$ cat src/rtl/fetch_pkg.sv
// Shared types and constants for the instruction-fetch stage: state encoding,
// opcode field location and the halt opcode.
package fetch_pkg;

  typedef enum logic [1:0] {
    IDLE  = 2'd0,
    FETCH = 2'd1,
    HALT  = 2'd2
  } fetch_state_e;

  localparam int unsigned     OPCODE_MSB       = 23;
  localparam int unsigned     OPCODE_LSB       = 20;
  localparam logic [3:0]      OP_HALT          = 4'hF;
  localparam logic [15:0]     DEFAULT_RESET_PC = 16'h0000;

endpackage

$ cat src/rtl/fetch_stage_ifid_reg.sv
// IF/ID pipeline register. Load captures a new instruction and marks it valid;
// clear inserts a bubble (valid drops, payload kept); otherwise everything holds.
module ifid_reg #(
  parameter int WIDTH            = 16,
  parameter int INSTRUCTIONWIDTH = 24
) (
  input  logic                        clk,
  input  logic                        rst,
  input  logic                        load_i,
  input  logic                        clear_i,
  input  logic [INSTRUCTIONWIDTH-1:0] instr_i,
  input  logic [WIDTH-1:0]            pc_i,
  output logic                        valid_o,
  output logic [INSTRUCTIONWIDTH-1:0] instr_o,
  output logic [WIDTH-1:0]            pc_o
);

  logic                        valid_q;
  logic [INSTRUCTIONWIDTH-1:0] instr_q;
  logic [WIDTH-1:0]            pc_q;

  always_ff @(posedge clk or posedge rst) begin
    if (rst) begin
      valid_q <= 1'b0;
      instr_q <= '0;
      pc_q    <= '0;
    end else if (load_i) begin
      valid_q <= 1'b1;
      instr_q <= instr_i;
      pc_q    <= pc_i;
    end else if (clear_i) begin
      valid_q <= 1'b0;
    end
  end

  assign valid_o = valid_q;
  assign instr_o = instr_q;
  assign pc_o    = pc_q;

endmodule

$ cat src/rtl/fetch_stage.sv
// Instruction-fetch stage: owns the PC, drives the instruction memory address
// and fills the IF/ID register. Optional halt opcode enabled by FETCH_HALT_EN.
//
// Handshake: stall=1 means decode cannot accept; PC and IF/ID hold. A redirect
// always wins over stall and leaves a one-cycle bubble in IF/ID.
module fetch_stage
  import fetch_pkg::*;
#(
  parameter int               WIDTH            = 16,
  parameter int               INSTRUCTIONWIDTH = 24,
  parameter logic [WIDTH-1:0] RESET_PC         = WIDTH'(DEFAULT_RESET_PC)
) (
  input  logic                        clk,
  input  logic                        rst,
  input  logic                        stall,
  input  logic                        redirect_valid,
  input  logic [WIDTH-1:0]            redirect_pc,
  output logic [WIDTH-1:0]            imem_addr,
  input  logic [INSTRUCTIONWIDTH-1:0] imem_rdata,
  output logic                        ifid_valid,
  output logic [INSTRUCTIONWIDTH-1:0] ifid_instr,
  output logic [WIDTH-1:0]            ifid_pc,
  output logic                        halted,
  output logic [31:0]                 fetch_count,
  output logic [1:0]                  dbg_state_o
);

  fetch_state_e     state_q, state_d;
  logic [WIDTH-1:0] pc_q, pc_d;
  logic [31:0]      count_q, count_d;
  logic             load, clear;

`ifdef FETCH_HALT_EN
  logic halted_q, halted_d;
`endif

  always_ff @(posedge clk or posedge rst) begin
    if (rst) begin
      state_q <= IDLE;
      pc_q    <= RESET_PC;
      count_q <= '0;
    end else begin
      state_q <= state_d;
      pc_q    <= pc_d;
      count_q <= count_d;
    end
  end

`ifdef FETCH_HALT_EN
  always_ff @(posedge clk or posedge rst) begin
    if (rst) halted_q <= 1'b0;
    else     halted_q <= halted_d;
  end
  assign halted = halted_q;
`else
  assign halted = 1'b0;
`endif

  always_comb begin
    state_d = state_q;
    pc_d    = pc_q;
    count_d = count_q;
    load    = 1'b0;
    clear   = 1'b0;
`ifdef FETCH_HALT_EN
    halted_d = halted_q;
`endif
    unique case (state_q)
      IDLE: state_d = FETCH;
      FETCH: begin
        if (redirect_valid) begin
          pc_d  = redirect_pc;
          clear = 1'b1;
        end else if (!stall) begin
          load    = 1'b1;
          pc_d    = pc_q + WIDTH'(1);
          count_d = count_q + 32'd1;
`ifdef FETCH_HALT_EN
          // The halt instruction itself still flows to decode.
          if (imem_rdata[OPCODE_MSB:OPCODE_LSB] == OP_HALT) begin
            state_d  = HALT;
            halted_d = 1'b1;
          end
`endif
        end
      end
      HALT: begin
        if (redirect_valid) begin
          pc_d    = redirect_pc;
          clear   = 1'b1;
          state_d = FETCH;
`ifdef FETCH_HALT_EN
          halted_d = 1'b0;
`endif
        end else if (!stall) begin
          clear = 1'b1;
        end
      end
      default: state_d = IDLE;
    endcase
  end

  ifid_reg #(
    .WIDTH            (WIDTH),
    .INSTRUCTIONWIDTH (INSTRUCTIONWIDTH)
  ) u_ifid (
    .clk     (clk),
    .rst     (rst),
    .load_i  (load),
    .clear_i (clear),
    .instr_i (imem_rdata),
    .pc_i    (pc_q),
    .valid_o (ifid_valid),
    .instr_o (ifid_instr),
    .pc_o    (ifid_pc)
  );

  assign imem_addr   = pc_q;
  assign fetch_count = count_q;
  assign dbg_state_o = state_q;

endmodule

$ cat config.mk
export PLATFORM = asap7
export DESIGN_NAME = fetch_stage
export DESIGN_NICKNAME = d
export VERILOG_FILES = /design/src/rtl/fetch_pkg.sv /design/src/rtl/fetch_stage_ifid_reg.sv /design/src/rtl/fetch_stage.sv
export SDC_FILE = /design/constraint.sdc
export NUM_CORES = 1
export LEC_CHECK = 0
export ABC_AREA = 0
export BUFFER_PORTS_ARGS = -buffer_cell BUFx2_ASAP7_75t_R
export CAP_MARGIN = 20
export CORE_MARGIN = 1.5
export CORE_UTILIZATION = 40
export CORNER = WC
export CTS_CLUSTER_SIZE = 16
export DETAILED_ROUTE_END_ITERATION = 7
export PLACE_DENSITY = 0.67
export RECOVER_POWER = 100
export SYNTH_ARGS = -nofsm -noshare
export SYNTH_HDL_FRONTEND = slang
export SYNTH_HIERARCHICAL = 1
export SYNTH_MINIMUM_KEEP_SIZE = 0
export SYNTH_SLANG_ARGS = --single-unit
export TNS_END_PERCENT = 50
$ cat constraint.sdc
# times in ps, capacitances in fF
create_clock -name clk -period 460 [get_ports clk]
set_input_delay 0 -clock clk [delete_from_list [all_inputs] [get_ports clk]]
set_output_delay 0 -clock clk [all_outputs]
set_load 2 [all_outputs]
After elaboration in Yosys (flattened, before gate mapping)
Cells that the tools add are included.
- bits in latches: 0
- word-level logic and storage cells: 35
- memory bits (read-only): 0
- bits in registers: 91
- output and inout port bits: 92
- memories: 0
- bits in writable memories: 0
- reductions and logical operators: 6
- equal/unequal tests: 4
- mux-type cells: 14
- shift operators: 0
- add/subtract/negate cells: 2
- $lt $le $gt $ge: 0
- multiply operators: 0
- div/mod/pow operators: 0
- bitwise logic cells: 3
- operator list (operator ; number):
    $mux 16 ; 3
    $add 32x1->32 const B ; 1
    $pmux 16 s2 ; 1
    $add 16x1->16 const B ; 1
    $mux 1 ; 7
    $pmux 2 s3 ; 1
    $reduce_and 3->1 ; 2
    $reduce_bool 2->1 ; 2
    $ne 3x3->1 const B ; 1
    $not 1->1 ; 3
    $eq 2x1->1 const B ; 1
    $eq 2x2->1 const B ; 1
    $logic_not 2->1 ; 1
    $mux 2 ; 1
    $ne 2x2->1 const B ; 1
    $pmux 1 s2 ; 1
    $reduce_and 2->1 ; 1

Depth between registers and ports, before layout
Gate-level depths: netlist (run 1).
- depth after elaboration: 5
- gate-level depth with buffers: 7
- mapped depth without buffers: 5

By module
The synthesis (run 1) kept the hierarchy.
- modules (own cells, without submodules) (module ; cells an instance ; times used ; area an instance (sq um)):
    fetch_stage ; 282 ; 1 ; 39.541
    ifid_reg ; 174 ; 1 ; 26.142

Least setup slack after synthesis (run 1)
No wires, ideal clock.
- path type: register to register
- from: register state_q[0], in the netlist dbg_state_o[0]
- to: register count_q[28], in the netlist fetch_count[28]
- arrival: 466.1 ps
- path slack: -40.4 ps
- cell stages (with the launch flop): 8
- library setup time: 34.4 ps
- buffers on the path: 2
- period minus slack after synthesis: 500.4 ps
- path through: DFFASRHQNx1 -> BUFx4f -> OR5x1 -> OR4x1 -> OR3x1 -> BUFx4f -> OR3x1 -> XNOR2x2
- word-level cells in the longest chain between the ends: 2
- ends and longest elaborated chain (element ; line ; source):
    from (decl) ; fetch_stage.sv:28 ; fetch_state_e state_q, state_d;
    from (signal assigned) ; fetch_stage.sv:43 ; state_q <= state_d;
    $eq 2x1->1 ; fetch_stage.sv:68 ; unique case (state_q)
    $reduce_and 3->1 (no source line) ; -- ;
    to (signal assigned) ; fetch_stage.sv:45 ; count_q <= count_d;
    to (decl) ; fetch_stage.sv:30 ; logic [31:0] count_q, count_d;
Every way passes these cells.
A chain may end at the register's enable or synchronous reset.

Final worst setup path (run 1)
- from: register count_q[1], in the netlist fetch_count[1]
- to: register count_q[29], in the netlist fetch_count[29]
- word-level cells in the longest chain between the ends: 1
- ends and longest elaborated chain (element ; line ; source):
    $add 32x1->32 ; fetch_stage.sv:77 ; count_d = count_q + 32'd1;
Every way passes these cells.

==> run summary, run 1 <==
Status: complete, but fails checks
Failing checks: slew limit, setup timing
Total routed wirelength: 1620 um
Worst setup SP type: flip-flop
H-tree lvl count: 3
FF-to-FF path depth: 6
Dpl hpwl: 1180 um
RSZ-0062 raised after global routing: true
Maximum VDD drop: 1.71 mV
Clock period minus worst slack: 465 ps
Gr usage total: 0.0794
Crit share post-route: 1.01
Critical-path cell list: OR5x1 -> OR4x1 -> BUFx3 -> OR3x1 -> OR4x1 -> XNOR2x1
Max_slew headroom: -0.370
Total power: 509 uW
Critical path type: reg2reg
Adder-cell area share of the yosys netlist: 0
I/O pin count: 136
Vias in the first global route: 5340
# DRC: 0
CTS clk-pin slew, worst paths: 45 ps
Slowest CP cell: DFFASRHQNx1
Worst Tran Pin Value: 438 ps
Global-route wire length before repair: 2590 um
Clock root cell: BUFx4
Cell area after synthesis: 65.7 sq um
Register area: 34.1 sq um
Most frequent CP cell: OR4x1
Main combinational cell family by area after synthesis: simple AND/OR/NAND/NOR gates
Post-Syn Area per Cell: 0.144 sq um
CTS Sinks: 90
Largest net degree at the start of global routing: 34
Final slew viol count: 34
Die height: 15.8 um
Compound-Gate Fraction of Synth Area: 0.161
Detailed-route via count: 5462
YS warnings: 33
Seq/Total Area, Yosys: 0.519
GPL Wtd Cong: 0.558
Die footprint: 250 sq um
Simple-gate share of the synthesized area: 0.164
Layout cell share with drive strength beyond 1: 0.482
CTS buffer count: 9
Power per Cell Area: 5390 nW/um^2
Final hold vios: 0
Global route overflow: 0
Fillers: 849
Area of the multi-input gates: 24.9 sq um
WP data arrival: 532 ps
Vias per cell: 5.83
Worst Skew: 7.78 ps
Row count: 47
Number of port buffers: 133
First-pass DRT Iterations: 3
Fmax: 2.15 GHz
Slowest stage delay, CP: 99 ps
Die Span X: 15.8 um
Netlist cell types: 30
# diodes: 0
Static Leak: 0.879 uW
Worst Hold Path Cells: 5
CTS tree: built
Max_cap viols: 0
#FFs+latches synth: 90
Clk Latency, worst-skew pair: 98 ps
Xor/xnor share of the synthesized area: 0.0517
Crit end category: flip-flop
Initial Utilization: 0.404
Bufs on Longest Clock Path: 2
Routed Antenna Nets: 0
Fin nets: 882
HP Class: in2reg
Core area: 162 sq um
Routed len/inst: 1.73 um
CP max FO: 5
DRT iter0 DRCs: 56
Final WS setup: -5.22 ps
Final setup violation count: 5
Critical Path RT: 527 ps
Setup TNS: -19.5 ps
Layout area overhead: 43.8%
Syn Inst Count: 456
worst paths after layout:
path	startpoint	end	slack, ps
hold reg to reg	u_ifid/valid_o$_DFFE_PP0P_	u_ifid/valid_o$_DFFE_PP0P_	83
setup reg to reg	fetch_count[1]$_DFFE_PP0P_	fetch_count[29]$_DFFE_PP0P_	-5
hold / removal	redirect_valid	fetch_count[3]$_DFFE_PP0P_	3
max in group asynchronous	rst	u_ifid/instr_o[5]$_DFFE_PP0P_	163
min in group asynchronous	rst	imem_addr[15]$_DFFE_PP0P_	57
setup / recovery	fetch_count[1]$_DFFE_PP0P_	fetch_count[29]$_DFFE_PP0P_	-5
repair_timing:
action                     in CTS  in global routing
pin swaps                       4                  6
setup buffers                   4                  2
hold buffers                  115                  3
setup endpoints to repair       9                 13
hold endpoints to repair       98                  3
gates cloned                    1                  0
resized for setup               3                  0
cell usage in the layout, fill, tap and decap left out, drive strengths merged:
master / count
OR5: 5
AO21: 11
OAI22: 2
OAI21: 12
TIEHI: 91
INV: 108
OR2: 9
XNOR2: 21
NAND2: 45
CKINVDC: 1
OA21: 48
BUF: 313
TIELO: 2
NOR2: 5
AND2: 7
DFFASRHQN: 90
OA22: 1
AO22: 3
AOI22: 5
AND3: 3
OR3: 33
OA211: 1
AOI21: 7
AO32: 7
OR4: 12
NOR3: 1
area by class of cell:
class / count / share of cell area
Timing Repair Buffer: 303 / 0.235
Clock buffer: 10 / 0.0116
Sequential cell: 90 / 0.361
Multi-Input combinational cell: 238 / 0.263
Tie cell: 93 / 0.0431
Clock inverter: 6 / 0.00864
Inverter: 103 / 0.0482
Tap cell: 94 / 0.0290
report_power, final:
part / switching [uW] / internal [uW]
clock: 66.4 / 40.2
sequential: 20.2 / 196
combinational: 90.1 / 95.0
total: 177 / 331
synth_stat cells, drive strengths merged:
cell type,n,area [sq um]
NAND2,45,3.94
NOR3,1,0.160
BUF,23,2.11
OA21,48,4.90
OR5,5,0.583
AO32,7,0.816
AOI21,7,0.816
AOI22,5,0.729
AO22,3,0.394
XNOR2,21,3.40
INV,103,4.55
OAI21,12,1.40
TIEHI,2,0.0875
TIELO,1,0.0437
AND3,3,0.262
AND2,7,0.612
AO21,11,0.962
OAI22,2,0.292
OR2,9,0.787
OR4,12,1.22
OA211,1,0.117
DFFASRHQN,90,34.1
OR3,32,2.80
NOR2,5,0.437
OA22,1,0.146
sequential cells by signal, indices dropped and copies added (netlist names):
name / cells
dbg_state_o: 1
fetch_count: 32
imem_addr: 16
u_ifid/instr_o: 24
u_ifid/pc_o: 16
u_ifid/valid_o: 1
layer usage:
| layer | wire length, um | track usage | vias up |
|---|---|---|---|
| M7 | 0 | 0 | - |
| M6 | 0 | 0 | 0 |
| M5 | 61 | 0.0238 | 0 |
| M4 | 156 | 0.0249 | 70 |
| M3 | 780 | 0.157 | 314 |
| M2 | 620 | 0.182 | 2968 |
| M1 | - | - | 2110 |
through the flow:
| step | hold WS [ps] | instance area, sq um | utilization | setup WS (ps) | std cells |
|---|---|---|---|---|---|
| floorplan | 8.42 | 69.8 | - | -35.7 | 546 |
| global placement | 36.7 | 83.6 | 0.515 | -7.76 | 796 |
| detailed placement | 37.5 | 83.6 | 0.515 | -16.0 | 796 |
| CTS | 0.900 | 94.4 | 0.581 | -3.53 | 932 |
| global route | 0.225 | 94.4 | 0.582 | -17.1 | 937 |
| finish | 2.85 | 94.4 | 0.582 | -5.22 | 937 |
cell families after synthesis:
logic type / count (synthesis)
other: 3
XOR/XNOR: 21
AO/OA/AOI/OAI: 97
buffers and inverters: 126
flip-flops: 90
AND/OR/NAND/NOR: 119
worst max-delay path: cells and delay by family, from the launching register on:
family	cells	cell delay, ps
flops	1	99
buf+inv	1	35
simple gates	4	280
xor+xnor	1	20
No activity file was read; power rests on OpenSTA's default activity.
==> run 2: changes to the inputs <==
--- a/config.mk
+++ b/config.mk
@@ -13,7 +13,6 @@
 export CORNER = WC
 export CTS_CLUSTER_SIZE = 16
 export DETAILED_ROUTE_END_ITERATION = 7
-export PLACE_DENSITY = 0.67
 export RECOVER_POWER = 100
 export SYNTH_ARGS = -nofsm -noshare
 export SYNTH_HDL_FRONTEND = slang
==> constraint.sdc (replaced) <==
# times in ps, capacitances in fF
create_clock -name clk -period 530 [get_ports clk]
set_input_delay 0 -clock clk [delete_from_list [all_inputs] [get_ports clk]]
set_output_delay 0 -clock clk [all_outputs]
set_load 2 [all_outputs]
==> run 2 against run 1 <==
  * The run ends with slew limit unresolved
  * Clock power fell by 16%
  * Combinational power shrank 22%
  * Cell area is 3.6% lower
  * Critical path depth is 1 lower
  * Wire length decreased by 4.9%
  * Power decreased by 16%
  * Worst hold slack gained 3.1 ps
  * Cell count decreased by 4.5%
  * Sequential power fell by 12%
  * Core utilization fell by 2.1 points
  * Non-clock buffer count is 40 lower
==> run summary, run 2 (synthesis gave the netlist of run 1 again) <==
DR WL M3: 726 um (-6.9%)
WP data arrival: 571 ps (+39 ps)
Max_cap viols: 0 (unchanged)
Post-Place Cells: 767 (-3.6%)
Status: complete, but fails checks
Crit share post-route: 0.950 (-0.0610)
Post-CTS Setup Bufs: 0 (-4)
FF-to-FF path depth: 5 (-1)
Worst Hold Path Cells: 6 (+1)
Worst Tran Pin Value: 461 ps (+22.9 ps)
Die Span X: 15.8 um (unchanged)
Gr usage total: 0.0763 (-0.00304)
R2r startpoint: fetch_count[13]$_DFFE_PP0P_
Final slew viol count: 68 (+100%)
Worst Skew: 6.34 ps (-1.44 ps)
Power per Cell Area: 4700 nW/um^2 (-13%)
Total routed wirelength: 1540 um (-4.9%)
Layout area overhead: 38.6%
Final hold vios: 0 (unchanged)
Hold path start: redirect_pc[6]
Crit end category: flip-flop
CTS tree: built
Most frequent cells in the layout: BUFx2 (262), INVx1 (102), TIEHIx1 (91), DFFASRHQNx1 (90), OA21x2 (48)
Layout cell share with drive strength beyond 1: 0.454 (-0.0272)
Reg2reg setup slack: 26 ps (+32 ps)
Clk Latency, worst-skew pair: 95 ps (-3 ps)
Critical Path RT: 598 ps (+71 ps)
Fmax: 1.99 GHz (-7.6%)
CTS clk-pin slew, worst paths: 40 ps (-5 ps)
Die footprint: 250 sq um (unchanged)
Routed len/inst: 1.72 um (-0.48%)
Worst setup SP type: flip-flop
Fin nets: 841 (-4.6%)
Post-cts resize count: 0 (-3)
Final Util: 0.561 (-0.0210)
# diodes: 0 (unchanged)
Failing checks: slew limit
Routed Antenna Nets: 0 (unchanged)
Vias per cell: 5.87 (+0.74%)
M4 Wirelength: 144 um (-7.7%)
Max_slew headroom: -0.441 (-0.0714)
Largest net degree at the start of global routing: 34 (unchanged)
Initial Utilization: 0.404 (unchanged)
Die height: 15.8 um (unchanged)
Core area: 162 sq um (unchanged)
Hold buffer count at cts: 113 (-1.7%)
Number of port buffers: 133 (unchanged)
CTS Sinks: 90 (unchanged)
M2 WL: 599 um (-3.4%)
I/O pin count: 136 (unchanged)
Global-route wire length before repair: 2480 um (-4.0%)
Fillers: 870 (+2.5%)
Critical path type: reg2reg
Clock period minus worst slack: 504 ps (+38.5 ps)
DRT iter0 DRCs: 115 (+110%)
Row count: 47 (unchanged)
Dpl hpwl: 1130 um (-4.0%)
First-pass DRT Iterations: 4 (+1)
CTS buffer count: 9 (unchanged)
Clock root cell: BUFx4
Static Leak: 0.826 uW (-6.0%)
CP max FO: 11 (+6)
Max reg flops: 32 (unchanged)
Final setup violation count: 0 (-5)
Global route overflow: 0 (unchanged)
# DRC: 0 (unchanged)
Final std cells w/o fill: 895 (-4.5%)
GPL Wtd Cong: 0.556 (-0.47%)
Detailed-route via count: 5256 (-3.8%)
Maximum VDD drop: 1.34 mV (-22%)
H-tree lvl count: 3 (unchanged)
Most common cell after layout, fill and taps aside: BUFx2
Vias in the first global route: 5137 (-3.8%)
RSZ-0062 raised after global routing: false
Reg-to-Reg End: fetch_count[26]$_DFFE_PP0P_
Hold Path End: imem_addr[6]$_DFFE_PP0P_
Setup TNS: 0 ps (+19.5 ps)
HP Class: in2reg
Bufs on Longest Clock Path: 2 (unchanged)
[run 2: power by group]
| group | total (uW) | switching, uW | internal [uW] |
|---|---|---|---|
| registers | 192 | 21.5 | 170 |
| logic | 146 | 70.6 | 74.8 |
| clock network | 90.1 | 52.3 | 37.7 |
[run 2: cell type report]
cell class / count / area (sq um) / area share
tap: 94 / 2.74 / 0.0301
sequential: 90 / 34.1 / 0.375
multi-input combinational: 237 / 24.8 / 0.272
clock buffer: 11 / 1.30 / 0.0143
clock inverter: 4 / 0.306 / 0.00336
timing repair buffer: 263 / 19.2 / 0.211
tie: 93 / 4.07 / 0.0447
inverter: 103 / 4.55 / 0.0500
[run 2: stage by stage]
| step | setup WS (ps) | area (sq um) | hold WS [ps] | total power, uW |
|---|---|---|---|---|
| final | 26.3 | 91.0 | 5.93 | 428 |
| after global routing | 7.06 | 91.0 | 0.499 | 446 |
| after CTS | 21.8 | 91.2 | 1.32 | 431 |
| after detailed placement | 31.0 | 81.4 | 38.9 | 326 |
| after global placement | 34.9 | 81.4 | 37.8 | 325 |
| after floorplan | 29.6 | 69.6 | 8.42 | 281 |
[run 2: worst max-delay path by stage]
stage,start,end
3_3_place_gp,fetch_count[13]$_DFFE_PP0P_,fetch_count[26]$_DFFE_PP0P_
4_1_cts,fetch_count[13]$_DFFE_PP0P_,fetch_count[26]$_DFFE_PP0P_
5_1_grt,fetch_count[13]$_DFFE_PP0P_,fetch_count[26]$_DFFE_PP0P_
2_1_floorplan,dbg_state_o[0]$_DFFE_PP0N_,fetch_count[28]$_DFFE_PP0P_
6_report,fetch_count[13]$_DFFE_PP0P_,fetch_count[26]$_DFFE_PP0P_
3_5_place_dp,fetch_count[13]$_DFFE_PP0P_,fetch_count[26]$_DFFE_PP0P_
[run 2: worst max-delay path, stage by stage (launching register included)]
cell	delay, ps
DFFASRHQNx1	111
OR5x1	91
OR4x1	68
OR3x1	89
OR4x1	72
XNOR2x2	45
[run 2: layer usage]
layer / track usage / share of wire / up-vias
M7: 0 / 0 / -
M6: 0 / 0 / 0
M5: 0.0268 / 0.045 / 0
M4: 0.0272 / 0.094 / 71
M3: 0.150 / 0.47 / 269
M2: 0.171 / 0.39 / 2892
M1: - / - / 2024
==> run 3: changes to the inputs <==
--- a/config.mk
+++ b/config.mk
@@ -8,9 +8,9 @@
 export ABC_AREA = 0
 export BUFFER_PORTS_ARGS = -buffer_cell BUFx2_ASAP7_75t_R
 export CAP_MARGIN = 20
-export CORE_MARGIN = 1.5
 export CORE_UTILIZATION = 40
 export CORNER = WC
+export CTS_BUF_LIST = BUFx16f_ASAP7_75t_R
 export CTS_CLUSTER_SIZE = 16
 export DETAILED_ROUTE_END_ITERATION = 7
 export RECOVER_POWER = 100
==> constraint.sdc (replaced) <==
# times in ps, capacitances in fF
create_clock -name clk -period 530 [get_ports clk]
set_input_delay 106 -clock clk [delete_from_list [all_inputs] [get_ports clk]]
set_output_delay 106 -clock clk [all_outputs]
set_load 2 [all_outputs]
==> run 3 against run 2 <==
  * The run now ends clean
  * Via count fell by 8.8%
  * Cell area fell by 6.6%
  * Worst setup slack better by 5.9 ps
  * Register-to-register slack gained 11 ps
  * Sequential power hardly changed
  * Critical endpoint is now u_ifid/instr_o[6]$_DFFE_PP0P_
  * Highest routed layer unchanged
==> run summary, run 3 (synthesis gave the netlist of run 1 again) <==
Core area: 162 sq um (-0.42%)
Final hold vios: 0 (unchanged)
Detailed-route via count: 4791 (-8.8%)
Post-placement setup slack: 8.28 ps (-22.7 ps)
Die height: 14.8 um (-6.3%)
Routed Antenna Nets: 0 (unchanged)
Post-cts resize count: 0 (unchanged)
Max_slew headroom: 0.254 (+0.696)
Routed len/inst: 1.76 um (+2.5%)
Die Span X: 14.8 um (-6.3%)
Clock period minus worst slack: 498 ps (-5.94 ps)
DR WL M3: 624 um (-14%)
Clock power share: 0.320 (+0.110)
RSZ-0062 raised after global routing: false
Global-route wire length before repair: 2230 um (-10%)
Die footprint: 219 sq um (-12%)
M2 WL: 539 um (-10%)
Worst setup path endpoint: u_ifid/instr_o[6]$_DFFE_PP0P_
Clk Latency, worst-skew pair: 66 ps (-29 ps)
Fmax: 2.01 GHz (+1.2%)
Crit end category: flip-flop
# diodes: 0 (unchanged)
Sw Pwr: 147 uW (+1.9%)
Total routed wirelength: 1390 um (-9.7%)
R2r startpoint: fetch_count[13]$_DFFE_PP0P_
Max reg flops: 32 (unchanged)
Reg2reg setup slack: 38 ps (+11 ps)
Worst Setup SP: redirect_valid
WP data arrival: 527 ps (-44 ps)
Hold buffer count at cts: 0 (-100%)
Final Util: 0.526 (-0.0346)
Setup TNS: 0 ps (unchanged)
Final WS setup: 32.2 ps (+5.94 ps)
Sequential Power Share: 0.407 (-0.042)
DRT iter0 DRCs: 64 (-44%)
Critical path type: in2reg
Maximum VDD drop: 1.82 mV (+37%)
Worst Tran Pin Value: 239 ps (-223 ps)
CTS tree: built
CTS clk-pin slew, worst paths: 16 ps (-24 ps)
Most frequent cells in the layout: BUFx2 (154), INVx1 (103), TIEHIx1 (91), DFFASRHQNx1 (90), OA21x2 (48)
Final setup violation count: 0 (unchanged)
FF-to-FF path depth: 5 (unchanged)
H-tree lvl count: 3 (unchanged)
Fin nets: 735 (-13%)
Fillers: 893 (+2.6%)
Initial Utilization: 0.406 (+0.00172)
CTS Sinks: 90 (unchanged)
Comb pwr share: 0.273 (-0.068)
Layout area overhead: 29.5%
Clock root cell: BUFx16f
Row count: 47 (unchanged)
Gr usage total: 0.0795 (+0.00322)
Worst Skew: 5.05 ps (-1.29 ps)
Number of port buffers: 133 (unchanged)
Switching Fraction: 0.309 (-0.0287)
Bufs on Longest Clock Path: 2 (unchanged)
CP max FO: 26 (+15)
Static Leak: 0.772 uW (-6.5%)
Layout cell share with drive strength beyond 1: 0.370 (-0.0846)
Most common cell after layout, fill and taps aside: BUFx2
Critical Path RT: 559 ps (-38 ps)
Power per Cell Area: 5610 nW/um^2 (+19%)
Post-CTS Setup Bufs: 0 (unchanged)
Vias per cell: 6.07 (+3.4%)
Vias in the first global route: 4595 (-11%)
M4 Wirelength: 152 um (+5.6%)
I/O pin count: 136 (unchanged)
HP Class: in2reg
Crit share post-route: 0.939 (-0.0112)
Max_cap viols: 0 (unchanged)
Status: finished clean
First-pass DRT Iterations: 3 (-1)
Pint: 329 uW (+16%)
CTS buffer count: 9 (unchanged)
Reg-to-Reg End: fetch_count[26]$_DFFE_PP0P_
Worst setup SP type: input pin
Final slew viol count: 0 (-100%)
Global route overflow: 0 (unchanged)
GPL Wtd Cong: 0.569 (+2.3%)
# DRC: 0 (unchanged)
Largest net degree at the start of global routing: 34 (unchanged)
Dpl hpwl: 1080 um (-4.1%)
run 3: changes by cell type in the layout (fill, tap and decap cells not counted), sizes merged:
cell / previous run / this run
INV: 107 / 109
BUF: 274 / 166
run 3: final cells by class:
class | count | area, sq um | area share
Tap cell | 94 | 2.74 | 0.0322
Timing Repair Buffer | 157 | 11.6 | 0.136
Tie cell | 93 | 4.07 | 0.0478
Sequential cell | 90 | 34.1 | 0.401
Clock inverter | 6 | 0.350 | 0.00411
Multi-Input combinational cell | 237 | 24.8 | 0.291
Clock buffer | 9 | 2.89 | 0.0339
Inverter | 103 | 4.52 | 0.0531
run 3: worst max-delay path, cell delays in order:
cell    delay [ps]
BUFx2           21
BUFx2           77
INVx1           42
AND2x2          49
INVx2           79
BUFx3           91
OA21x2          51
run 3: per-stage QoR:
stage / total power [uW] / cells / instance area, sq um / hold slack, ps
finish: 477 / 789 / 85.1 / 75.8
global route: 495 / 789 / 85.1 / 73.3
global placement: 326 / 774 / 82.0 / 83.4
floorplan: 281 / 546 / 69.6 / 79.7
CTS: 481 / 789 / 85.2 / 71.0
detailed placement: 327 / 774 / 82.0 / 84.5
run 3: how the worst min path moves through the flow:
stage / startpoint / to / slack [ps] / cells after the start
6_report: redirect_pc[14] / imem_addr[14]$_DFFE_PP0P_ / 76 / 3
5_1_grt: imem_rdata[21] / u_ifid/instr_o[21]$_DFFE_PP0P_ / 73 / 2
4_1_cts: rst / fetch_count[26]$_DFFE_PP0P_ / 71 / 2
3_5_place_dp: u_ifid/valid_o$_DFFE_PP0P_ / u_ifid/valid_o$_DFFE_PP0P_ / 85 / 1
3_3_place_gp: u_ifid/valid_o$_DFFE_PP0P_ / u_ifid/valid_o$_DFFE_PP0P_ / 83 / 1
2_1_floorplan: u_ifid/valid_o$_DFFE_PP0P_ / u_ifid/valid_o$_DFFE_PP0P_ / 80 / 1
run 3: power groups by stage:
stage | clock [uW] | sequential [uW] | combinational (uW)
after global routing | 161 | 196 | 138
after CTS | 156 | 194 | 132
after floorplan | 0 | 194 | 86.8
after global placement | 0 | 195 | 130
final | 153 | 194 | 130
after detailed placement | 0 | 196 | 131
run 3: routing by layer:
| metal | up-vias | track usage | share of wire |
|---|---|---|---|
| M7 | - | 0 | 0 |
| M6 | 0 | 0 | 0 |
| M5 | 0 | 0.0323 | 0.053 |
| M4 | 76 | 0.0301 | 0.11 |
| M3 | 267 | 0.145 | 0.45 |
| M2 | 2636 | 0.186 | 0.39 |
| M1 | 1812 | - | - |
